## config.mk

```make
export PLATFORM = ihp-sg13g2
export DESIGN_NAME = serial_tx
export DESIGN_NICKNAME = d
export VERILOG_FILES = /design/src/rtl/serial_tx.sv
export SDC_FILE = /design/constraint.sdc
export NUM_CORES = 1
export LEC_CHECK = 0
export BUFFER_PORTS_ARGS = -buffer_cell sg13g2_buf_4
export CAP_MARGIN = 20
export CELL_PAD_IN_SITES_DETAIL_PLACEMENT = 0
export CELL_PAD_IN_SITES_GLOBAL_PLACEMENT = 1
export CORE_MARGIN = 25
export CORE_UTILIZATION = 30
export CTS_CLUSTER_SIZE = 6
export DETAILED_ROUTE_END_ITERATION = 10
export PLACE_DENSITY_LB_ADDON = 0.08
export SYNTH_ARGS = -nofsm -noshare
export SYNTH_HDL_FRONTEND = slang
export SYNTH_SLANG_ARGS = --single-unit
```

## constraint.sdc

```tcl
create_clock -name CLK -period 1.31 [get_ports CLK]
set_clock_uncertainty 0.1 [all_clocks]
set_input_delay 0.1965 -clock CLK [delete_from_list [all_inputs] [get_ports CLK]]
set_output_delay 0.1965 -clock CLK [all_outputs]
set_load 0.02 [all_outputs]
```

## src/rtl/serial_tx.sv

```systemverilog
// Framed asynchronous serial transmitter: start bit, WIDTH data bits LSB first,
// optional even parity (define SERIAL_TX_PARITY_EN), stop bit; DIV clocks per bit.
module serial_tx #(
    parameter int WIDTH = 8,
    parameter int DIV   = 4
) (
    input  logic             CLK,
    input  logic             RESET,
    input  logic [WIDTH-1:0] DIN,
    input  logic             LOAD,
    output logic             READY,
    output logic             SOUT,
    output logic             BUSY,
    output logic             DONE
);

    localparam int DW = (DIV > 2) ? $clog2(DIV) : 1;
    localparam int BW = (WIDTH > 2) ? $clog2(WIDTH) : 1;

`ifdef SERIAL_TX_PARITY_EN
    typedef enum logic [2:0] {IDLE, START, DATA, PARITY, STOP} state_t;
`else
    typedef enum logic [1:0] {IDLE, START, DATA, STOP} state_t;
`endif

    state_t            state_q, state_d;
    logic [DW-1:0]     div_q, div_d;
    logic [BW-1:0]     bit_q, bit_d;
    logic [WIDTH-1:0]  shreg_q, shreg_d;
    logic              sout_q, sout_d;
    logic              ready_q, ready_d;
    logic              busy_q, busy_d;
    logic              done_q, done_d;
`ifdef SERIAL_TX_PARITY_EN
    logic              par_q, par_d;
`endif
    logic              bit_end;

    assign bit_end = (div_q == DW'(DIV - 1));

    // SOUT is computed one step ahead so the registered line changes on the
    // same edge the state does (start bit appears at the accepting edge).
    always_comb begin
        state_d = state_q;
        div_d   = div_q;
        bit_d   = bit_q;
        shreg_d = shreg_q;
        sout_d  = sout_q;
        ready_d = ready_q;
        busy_d  = busy_q;
        done_d  = 1'b0;
`ifdef SERIAL_TX_PARITY_EN
        par_d   = par_q;
`endif
        case (state_q)
            IDLE: begin
                sout_d  = 1'b1;
                ready_d = 1'b1;
                busy_d  = 1'b0;
                if (LOAD) begin
                    shreg_d = DIN;
`ifdef SERIAL_TX_PARITY_EN
                    par_d   = ^DIN;
`endif
                    div_d   = '0;
                    state_d = START;
                    sout_d  = 1'b0;
                    ready_d = 1'b0;
                    busy_d  = 1'b1;
                end
            end
            START: begin
                if (bit_end) begin
                    div_d   = '0;
                    bit_d   = '0;
                    state_d = DATA;
                    sout_d  = shreg_q[0];
                end else begin
                    div_d = div_q + DW'(1);
                end
            end
            DATA: begin
                if (bit_end) begin
                    div_d   = '0;
                    shreg_d = shreg_q >> 1;
                    if (bit_q == BW'(WIDTH - 1)) begin
`ifdef SERIAL_TX_PARITY_EN
                        state_d = PARITY;
                        sout_d  = par_q;
`else
                        state_d = STOP;
                        sout_d  = 1'b1;
`endif
                    end else begin
                        bit_d  = bit_q + BW'(1);
                        sout_d = shreg_d[0];
                    end
                end else begin
                    div_d = div_q + DW'(1);
                end
            end
`ifdef SERIAL_TX_PARITY_EN
            PARITY: begin
                if (bit_end) begin
                    div_d   = '0;
                    state_d = STOP;
                    sout_d  = 1'b1;
                end else begin
                    div_d = div_q + DW'(1);
                end
            end
`endif
            STOP: begin
                if (bit_end) begin
                    div_d   = '0;
                    state_d = IDLE;
                    sout_d  = 1'b1;
                    ready_d = 1'b1;
                    busy_d  = 1'b0;
                    done_d  = 1'b1;
                end else begin
                    div_d = div_q + DW'(1);
                end
            end
            default: begin
                state_d = IDLE;
                sout_d  = 1'b1;
                ready_d = 1'b1;
                busy_d  = 1'b0;
            end
        endcase
    end

    always_ff @(posedge CLK or negedge RESET) begin
        if (!RESET) begin
            state_q <= IDLE;
            div_q   <= '0;
            bit_q   <= '0;
            shreg_q <= '0;
            sout_q  <= 1'b1;
            ready_q <= 1'b1;
            busy_q  <= 1'b0;
            done_q  <= 1'b0;
`ifdef SERIAL_TX_PARITY_EN
            par_q   <= 1'b0;
`endif
        end else begin
            state_q <= state_d;
            div_q   <= div_d;
            bit_q   <= bit_d;
            shreg_q <= shreg_d;
            sout_q  <= sout_d;
            ready_q <= ready_d;
            busy_q  <= busy_d;
            done_q  <= done_d;
`ifdef SERIAL_TX_PARITY_EN
            par_q   <= par_d;
`endif
        end
    end

    assign SOUT  = sout_q;
    assign READY = ready_q;
    assign BUSY  = busy_q;
    assign DONE  = done_q;

endmodule

```

-- After elaboration in Yosys (flattened, before gate mapping)
Index checks and enable logic that the tools add are counted.
W data, S select, Z words.
- flip-flop bits (word level): 19
- input bits: 11
- output and inout port bits: 4
- word-level logic and storage cells: 59
- $add $sub $neg: 2
- equality and inequality tests: 11
- mux-type cells: 28
- reduce and logical (&&, ||, !) cells: 10
- operators with widths (cell ; number):
    $mux W8 ; 2
    $pmux W8 S2 ; 1
    $mux W2 ; 7
    $ne A2 B2 Y1 const B ; 6
    $mux W1 ; 9
    $mux W3 ; 3
    $pmux W2 S4 ; 1
    $eq A2 B2 Y1 const B ; 3
    $pmux W3 S2 ; 1
    $reduce_and A3 Y1 ; 2
    $reduce_bool A2 Y1 ; 3
    $reduce_and A5 Y1 ; 1
    $pmux W1 S2 ; 2
    $pmux W1 S4 ; 1
    $pmux W2 S2 ; 1
    $reduce_and A4 Y1 ; 1
    $add A3 B1 Y3 const B ; 1
    $eq A3 B3 Y1 const B ; 1
    $reduce_or A3 Y1 ; 1
    $add A2 B1 Y2 const B ; 1
    $eq A2 B1 Y1 const B ; 1
    $logic_not A2 Y1 ; 1
    $reduce_and A2 Y1 ; 1

-- Logic depth before layout (Yosys ltp)
Gate-level depths: netlist of the first run.
- depth after elaboration: 4
- gate-level depth with buffers: 6
- mapped depth without buffers: 4

-- Worst setup path after synthesis of the first run
OpenSTA, ideal clock, no wires.
- kind: flip-flop to flip-flop
- start point: register div_q[0]
- end point: register shreg_q[6]
- library setup time: 0.122 ns
- data arrival time: 0.770 ns
- data required time: 1.088 ns
- path slack: 0.318 ns
- stages on the path, launching flop included: 4
- buffers on the path: 0
- period minus slack after synthesis: 0.992 ns
- cells stage by stage: dfrbpq_1 -> nand3_1 -> a21oi_2 -> mux2_1
- word-level cells in the longest chain between the ends: 3
- ends and longest elaborated chain (element ; RTL line ; text):
    start, declared ; 27 ; logic [DW-1:0] div_q, div_d;
    start signal, assigned ; 149 ; div_q <= div_d;
    $eq A2 B2 Y1 ; 39 ; assign bit_end = (div_q == DW'(DIV - 1));
    $ne A2 B2 Y1 (no line) ; n/a ;
    $reduce_and A3 Y1 (no line) ; n/a ;
    end signal, assigned ; 151 ; shreg_q <= shreg_d;
    end, declared ; 29 ; logic [WIDTH-1:0] shreg_q, shreg_d;
Every way passes these cells.
A chain may end at the register's enable or synchronous reset.

-- Final worst setup path of the first run
- start point: register state_q[1]
- end point: register bit_q[1]
- word-level cells in the longest chain between the ends: 3
- elaborated cells between the ends (all ways): 8
- classes of those cells: 5 x eq/ne; 1 x mux; 2 x reduce/logical
- ends and longest elaborated chain (element ; RTL line ; text):
    start, declared ; 26 ; state_t state_q, state_d;
    start signal, assigned ; 148 ; state_q <= state_d;
    $eq A2 B2 Y1 / $eq A2 B1 Y1 (equally long branches) ; 55 ; case (state_q)
    $ne A2 B2 Y1 (no line) / $reduce_bool A2 Y1 (equally long branches) ; n/a ;
    $reduce_and A4 Y1 (no line) ; n/a ;
    end signal, assigned ; 150 ; bit_q <= bit_d;
    end, declared ; 28 ; logic [BW-1:0] bit_q, bit_d;
Parallel ways exist; a longest one is shown, timed or not.

==> impl_metrics.toml, run 1 <==
[run_status]
status = "complete, no violations"

[route]
drt_iter0_drc = 31
totalWireLength_um = 2990
vias = 730
post-route-drc-count = 0
vias_per_cell = 6.13
first_pass_iters = 4
post_drt_wl_per_cell_um = 25.2
final_antenna_net_count = 0

[placement]
dp_cells = 113
gp_congestion = 0.474
io_buffers = 14
dp_hpwl_um = 2300
placed_cell_area_sq_um = 1940
place_ws_ps = 230

[die]
taps = 0
io_pins = 15
die_w_um = 125
placementRows = 19
coreArea_sq_um = 5380
fp.dieH_um = 125
dieArea_sq_um = 15700
initial_utilization = 0.316

[synthesis]
yosysSeqAreaShare = 0.547
syn_area_sq_um = 1700
synth_cells = 94
yosysUniqueCellTypes = 19
synth_nets = 105
syn_area_per_cell_sq_um = 18.1
synth-seq-cells = 19
synth_top_flop_cell = "dfrbpq_1"
ys_top_cells_by_area = "dfrbpq_1, mux2_1, o21ai_1"
yosys.area.top_type = "dfrbpq_1"
synth_top_area_share = 0.547
yosys_warnings = 1

[power_and_ir_drop]
p_leak_nw = 218
power_mw = 2.18
power_density_nw_per_um2 = 1080
pwr-share-clk = 0.124
pwr-share-seq = 0.576
switching_share = 0.259
ir_worst_vdd_mv = 5.14
power_switching_mw = 0.566
internal-power_mw = 1.62
pwr-share-comb = 0.300

[critical_path]
critPathRequiredTime_ps = 1260
r2r_start = "state_q[1]$_DFFE_PN0P_"
arrival_ps = 1030
crit_path_top_delay_cell = "dfrbpq_1"
crit_chain = "buf_1 > buf_1 > and2_1 > a21oi_1 > a221oi_1"
worstSetupPathType = "reg -> reg"
r2r_cells = 5
rr_endpoint = "bit_q[1]$_DFFE_PN0P_"
cp-start-kind = "register"
crit_path_end_kind = "register"
cp_top_family = "buffers and inverters"
worst-path-buf-inv = 2
cp_common_cell = "buf_1"
r2r_setup_slack_ps = 230
critPathMaxFanout = 6
cpPeakStageDelay_ps = 220

[flow_run]
maxCapViolations = 0

[final_layout]
fill_cells = 356
antennaDiodeCount = 0
regArea_sq_um = 931
layout.nets = 131
multi_input_area_sq_um = 695
fin_util = 0.374
final_cells = 119
area_growth_pct = 18.3
fin_area_sq_um = 2010
drive_gt1_frac = 0.185

[timing]
hold-worst-slack_ps = 115
fin_crit_sh = 0.827
finalHoldViolCount = 0
worst_slew_pin_slew_ps = 234
layout_setup_ws_ps = 226
final.setup.tns_ps = 0
maxSlewViolCount = 0
rsz0062_at_grt = "false"
fmax_mhz = 923
drv_fanout = 0
setup_violations = 0
relSlewSlack = 0.906
final.min_clock_period_ps = 1080

[global_routing]
grt_max_degree = 9
overflow = 0
grt_usage = 0.0292
grt_pass1_wl_um = 4950
grt_pass1_vias = 810
grt_antenna_before_repair = 0

[clock_network]
cts_buffer_depth = 2
htreeDepth = 2
cts-root-buf = "buf_4"
clkTransAtPathRegs_ps = 40
post-cts-setup-buffer-count = 0
cts_resized = 0
insertion_delay_ps = 190
cts-buffers-inserted = 5
cts.sinks = 19
cts_tree = "done"
hold_buffers = 0

[min_path]
hold_path.class = "in -> async"
## cells by family after synthesis
group | synth area share
simple gates | 0.134
compound gates | 0.140
flops | 0.547
mux | 0.117
buf+inv | 0.0448
xor+xnor | 0.0171
## worst reg2reg max path, delay by kind of cell, from the launching register on
| kind | cells | stage delay [ps] |
|---|---|---|
| AO/OA/AOI/OAI | 2 | 170 |
| buffers and inverters | 2 | 310 |
| flip-flops | 1 | 220 |
| AND/OR/NAND/NOR | 1 | 150 |
## routing by layer
layer | up-vias | routed length (um) | GRT usage
Metal1 | 395 | - | -
Metal2 | 327 | 1580 | 0.0656
Metal3 | 8 | 1390 | 0.0525
Metal4 | 0 | 23 | 0
Metal5 | - | 0 | 0
## worst max-delay path by stage
stage	endpoint	slack, ps	from	depth (start not counted)
final	bit_q[1]$_DFFE_PN0P_	230	state_q[1]$_DFFE_PN0P_	5
after detailed placement	shreg_q[6]$_DFFE_PN0P_	230	div_q[0]$_DFFE_PN0P_	4
after CTS	bit_q[1]$_DFFE_PN0P_	210	state_q[1]$_DFFE_PN0P_	5
after floorplan	shreg_q[6]$_DFFE_PN0P_	320	div_q[0]$_DFFE_PN0P_	3
after global placement	shreg_q[4]$_DFFE_PN0P_	250	div_q[0]$_DFFE_PN0P_	4
after global routing	bit_q[0]$_DFFE_PN0P_	140	state_q[1]$_DFFE_PN0P_	5
## placed cells by master, fill, tap and decap left out, drive strengths merged
cell     n
a21oi    8
a221oi   4
mux2    11
dfrbpq  19
nand2    5
nand3    4
inv      8
xnor2    2
buf     28
or2      1
a22oi    1
nand2b   3
nor3     3
nor2     9
and2     3
o21ai   10
## synthesized netlist by cell type (2+ instances only)
master	instances
a21oi_1	7
a221oi_1	4
and2_1	3
buf_1	2
dfrbpq_1	19
inv_1	7
mux2_1	11
nand2_1	5
nand2b_1	3
nand3_1	4
nor2_1	9
nor3_1	3
o21ai_1	10
xnor2_1	2
## sequential cells by signal, summed over array words and instances, names as in the netlist
register  count
shreg_q       8
bit_q         3
div_q         2
state_q       2
BUSY          1
DONE          1
READY         1
SOUT          1
## layout make-up
| type | instances | share of cell area |
|---|---|---|
| clock inverters | 1 | 0.00270 |
| flip-flops and latches | 19 | 0.462 |
| repair buffers | 23 | 0.135 |
| clock buffers | 5 | 0.0360 |
| multi-input cells | 64 | 0.345 |
| inverters | 7 | 0.0189 |
## power groups by stage
| stage | clock [mW] | combinational (mW) | sequential [mW] |
|---|---|---|---|
| global placement | 0 | 0.664 | 1.27 |
| CTS | 0.282 | 0.669 | 1.26 |
| floorplan | 0 | 0.472 | 1.25 |
| global route | 0.313 | 0.743 | 1.29 |
| finish | 0.270 | 0.656 | 1.26 |
| detailed placement | 0 | 0.668 | 1.27 |
Power figures use the tool's default switching activity.
==> run 2, diff against run 1 <==
--- a/config.mk
+++ b/config.mk
@@ -5,6 +5,7 @@
 export SDC_FILE = /design/constraint.sdc
 export NUM_CORES = 1
 export LEC_CHECK = 0
+export ABC_AREA = 1
 export BUFFER_PORTS_ARGS = -buffer_cell sg13g2_buf_4
 export CAP_MARGIN = 20
 export CELL_PAD_IN_SITES_DETAIL_PLACEMENT = 0
==> constraint.sdc (replaced) <==
create_clock -name CLK -period 1 [get_ports CLK]
set_clock_uncertainty 0.1 [all_clocks]
set_input_delay 0.15 -clock CLK [delete_from_list [all_inputs] [get_ports CLK]]
set_output_delay 0.15 -clock CLK [all_outputs]
set_load 0.02 [all_outputs]
==> impl_metrics.toml, run 2 <==
[placement]
dp_cells = 139
gp_congestion = 0.467
place_ws_ps = 9.71
io_buffers = 14
dp_hpwl_um = 2280

[critical_path]
arrival_ps = 950
critPathMaxFanout = 8
crit_path_end_kind = "register"
critPathRequiredTime_ps = 980
worstSetupPathType = "reg -> reg"
cp-start-kind = "register"
r2r_cells = 6
r2r_start = "state_q[0]$_DFFE_PN0P_"
rr_endpoint = "shreg_q[6]$_DFFE_PN0P_"
r2r_setup_slack_ps = 20

[run_status]
status = "complete, no violations"

[synthesis]
syn_area_per_cell_sq_um = 14.9
yosysUniqueCellTypes = 15
synthTopCellsByCount = "nand2_1, o21ai_1, dfrbpq_1, inv_1"
synth_top_flop_cell = "dfrbpq_1"
synth-seq-cells = 19
yosys.area.top_type = "dfrbpq_1"
ys_top_cells_by_area = "dfrbpq_1, nand2_1, o21ai_1"
synth_most_common_cell = "nand2_1"
synth_nets = 124
syn_area_sq_um = 1680
yosysSeqAreaShare = 0.553
yosys_warnings = 1
synth_top_area_share = 0.553
synth_cells = 113

[min_path]
hold_path.class = "in -> reg"
hold_start = "DIN[7]"
holdPathStages = 3
hold_path_end = "shreg_q[7]$_DFFE_PN0P_"

[final_layout]
area_growth_pct = 26.2
layout_commonest_cell = "nand2_1"
fin_util = 0.398
antennaDiodeCount = 0
layout.nets = 161
final_cells = 150
largest_reg_flops = 8
regMostFlops = "shreg_q"
drive_gt1_frac = 0.280
reg_top3 = "shreg_q: 8 flops, bit_q: 3 flops"
layout_common_cells = "nand2_1, buf_4, inv_1, o21ai_1, dfrbpq_1"

[route]
route.metal4.wl_um = 2
route.metal3.wl_um = 1260
first_pass_iters = 4
post_drt_wl_per_cell_um = 19.7
vias = 770
drt_iter0_drc = 32
totalWireLength_um = 2960
final_antenna_net_count = 0
vias_per_cell = 5.13
wl_metal2_um = 1700
post-route-drc-count = 0

[timing]
drv_fanout = 0
final.setup.tns_ps = 0
fin_crit_sh = 0.975
rsz0062_at_grt = "true"
worst_slew_pin_slew_ps = 162
fmax_mhz = 1030
relSlewSlack = 0.935
maxSlewViolCount = 0
layout_setup_ws_ps = 24.7
finalHoldViolCount = 0
final.min_clock_period_ps = 975
setup_violations = 0

[die]
io_pins = 15
taps = 0
dieArea_sq_um = 15600
die_w_um = 125
initial_utilization = 0.315
fp.dieH_um = 125
coreArea_sq_um = 5340
placementRows = 19

[power_and_ir_drop]
ir_worst_vdd_mv = 21.4
power_density_nw_per_um2 = 1490
power_mw = 3.16
p_leak_nw = 209

[global_routing]
grt_pass1_vias = 851
overflow = 0
grt_pass1_wl_um = 4810
grt_antenna_before_repair = 0
grt_max_degree = 9
grt_usage = 0.0283

[clock_network]
cts-root-buf = "buf_4"
cts_buffer_depth = 2
cts.sinks = 19
cts_tree = "done"
htreeDepth = 2
clkTransAtPathRegs_ps = 40
insertion_delay_ps = 190
cts-buffers-inserted = 5

[flow_run]
maxCapViolations = 0
-- run 2: changes by cell type after synthesis, moves of 3 or more --
cell,previous run,this run
nand2_1,5,29
inv_1,7,19
mux2_1,11,0
o21ai_1,10,20
nor2_1,9,3
a221oi_1,4,0
nand2_2,0,4
and2_1,3,0
nand2b_1,3,0
-- run 2: repair_timing --
action,in CTS,in global routing
hold buffers,0,0
cloned,0,0
gates resized for setup,0,9
setup buffers,0,4
setup endpoints to repair,2,13
pin swaps,1,3
-- run 2: kinds of logic after synthesis --
kind of cell / Yosys count / synth area share
flops: 19 / 0.553
buf+inv: 22 / 0.0862
compound gates: 26 / 0.140
simple gates: 46 / 0.221
-- run 2: cell type report --
type / instances / area, sq um
fill: 354 / 3220
sequential: 19 / 934
multi-input combinational: 72 / 630
timing repair buffer: 32 / 361
inverter: 20 / 114
clock buffer: 6 / 79.8
clock inverter: 1 / 5.44
-- run 2: power breakdown --
part           switching [mW]  total [mW]  internal (mW)
clock network           0.179       0.377          0.198
logic                   0.645        1.13          0.481
registers               0.122        1.66           1.54
-- run 2: metal layers --
metal | GRT usage | part of all wire
Metal2 | 0.0695 | 0.57
Metal5 | 0 | 0
Metal3 | 0.0463 | 0.43
Metal4 | 0 | 0.00068
-- run 2: critical path: stages, from the launching register on --
cell and delay (ps):
dfrbpq_2 200, inv_4 30, nand2_2 60, o21ai_1 160, buf_4 180, buf_1 80
o21ai_1 50
-- run 2: how the worst max path moves through the flow --
stage,startpoint,endpoint,cells after the start
final,state_q[0]$_DFFE_PN0P_,shreg_q[6]$_DFFE_PN0P_,6
after global routing,state_q[0]$_DFFE_PN0P_,shreg_q[6]$_DFFE_PN0P_,6
after CTS,state_q[0]$_DFFE_PN0P_,shreg_q[4]$_DFFE_PN0P_,6
after detailed placement,state_q[0]$_DFFE_PN0P_,shreg_q[4]$_DFFE_PN0P_,6
after global placement,div_q[1]$_DFFE_PN0P_,bit_q[2]$_DFFE_PN0P_,7
after floorplan,state_q[0]$_DFFE_PN0P_,shreg_q[5]$_DFFE_PN0P_,6
-- run 2: through the flow --
stage | hold WS, ps | area [sq um]
global route | 24.4 | 2120
CTS | 32.1 | 2070
global placement | 184 | 1980
detailed placement | 192 | 1980
finish | 36.1 | 2120
floorplan | 147 | 1690
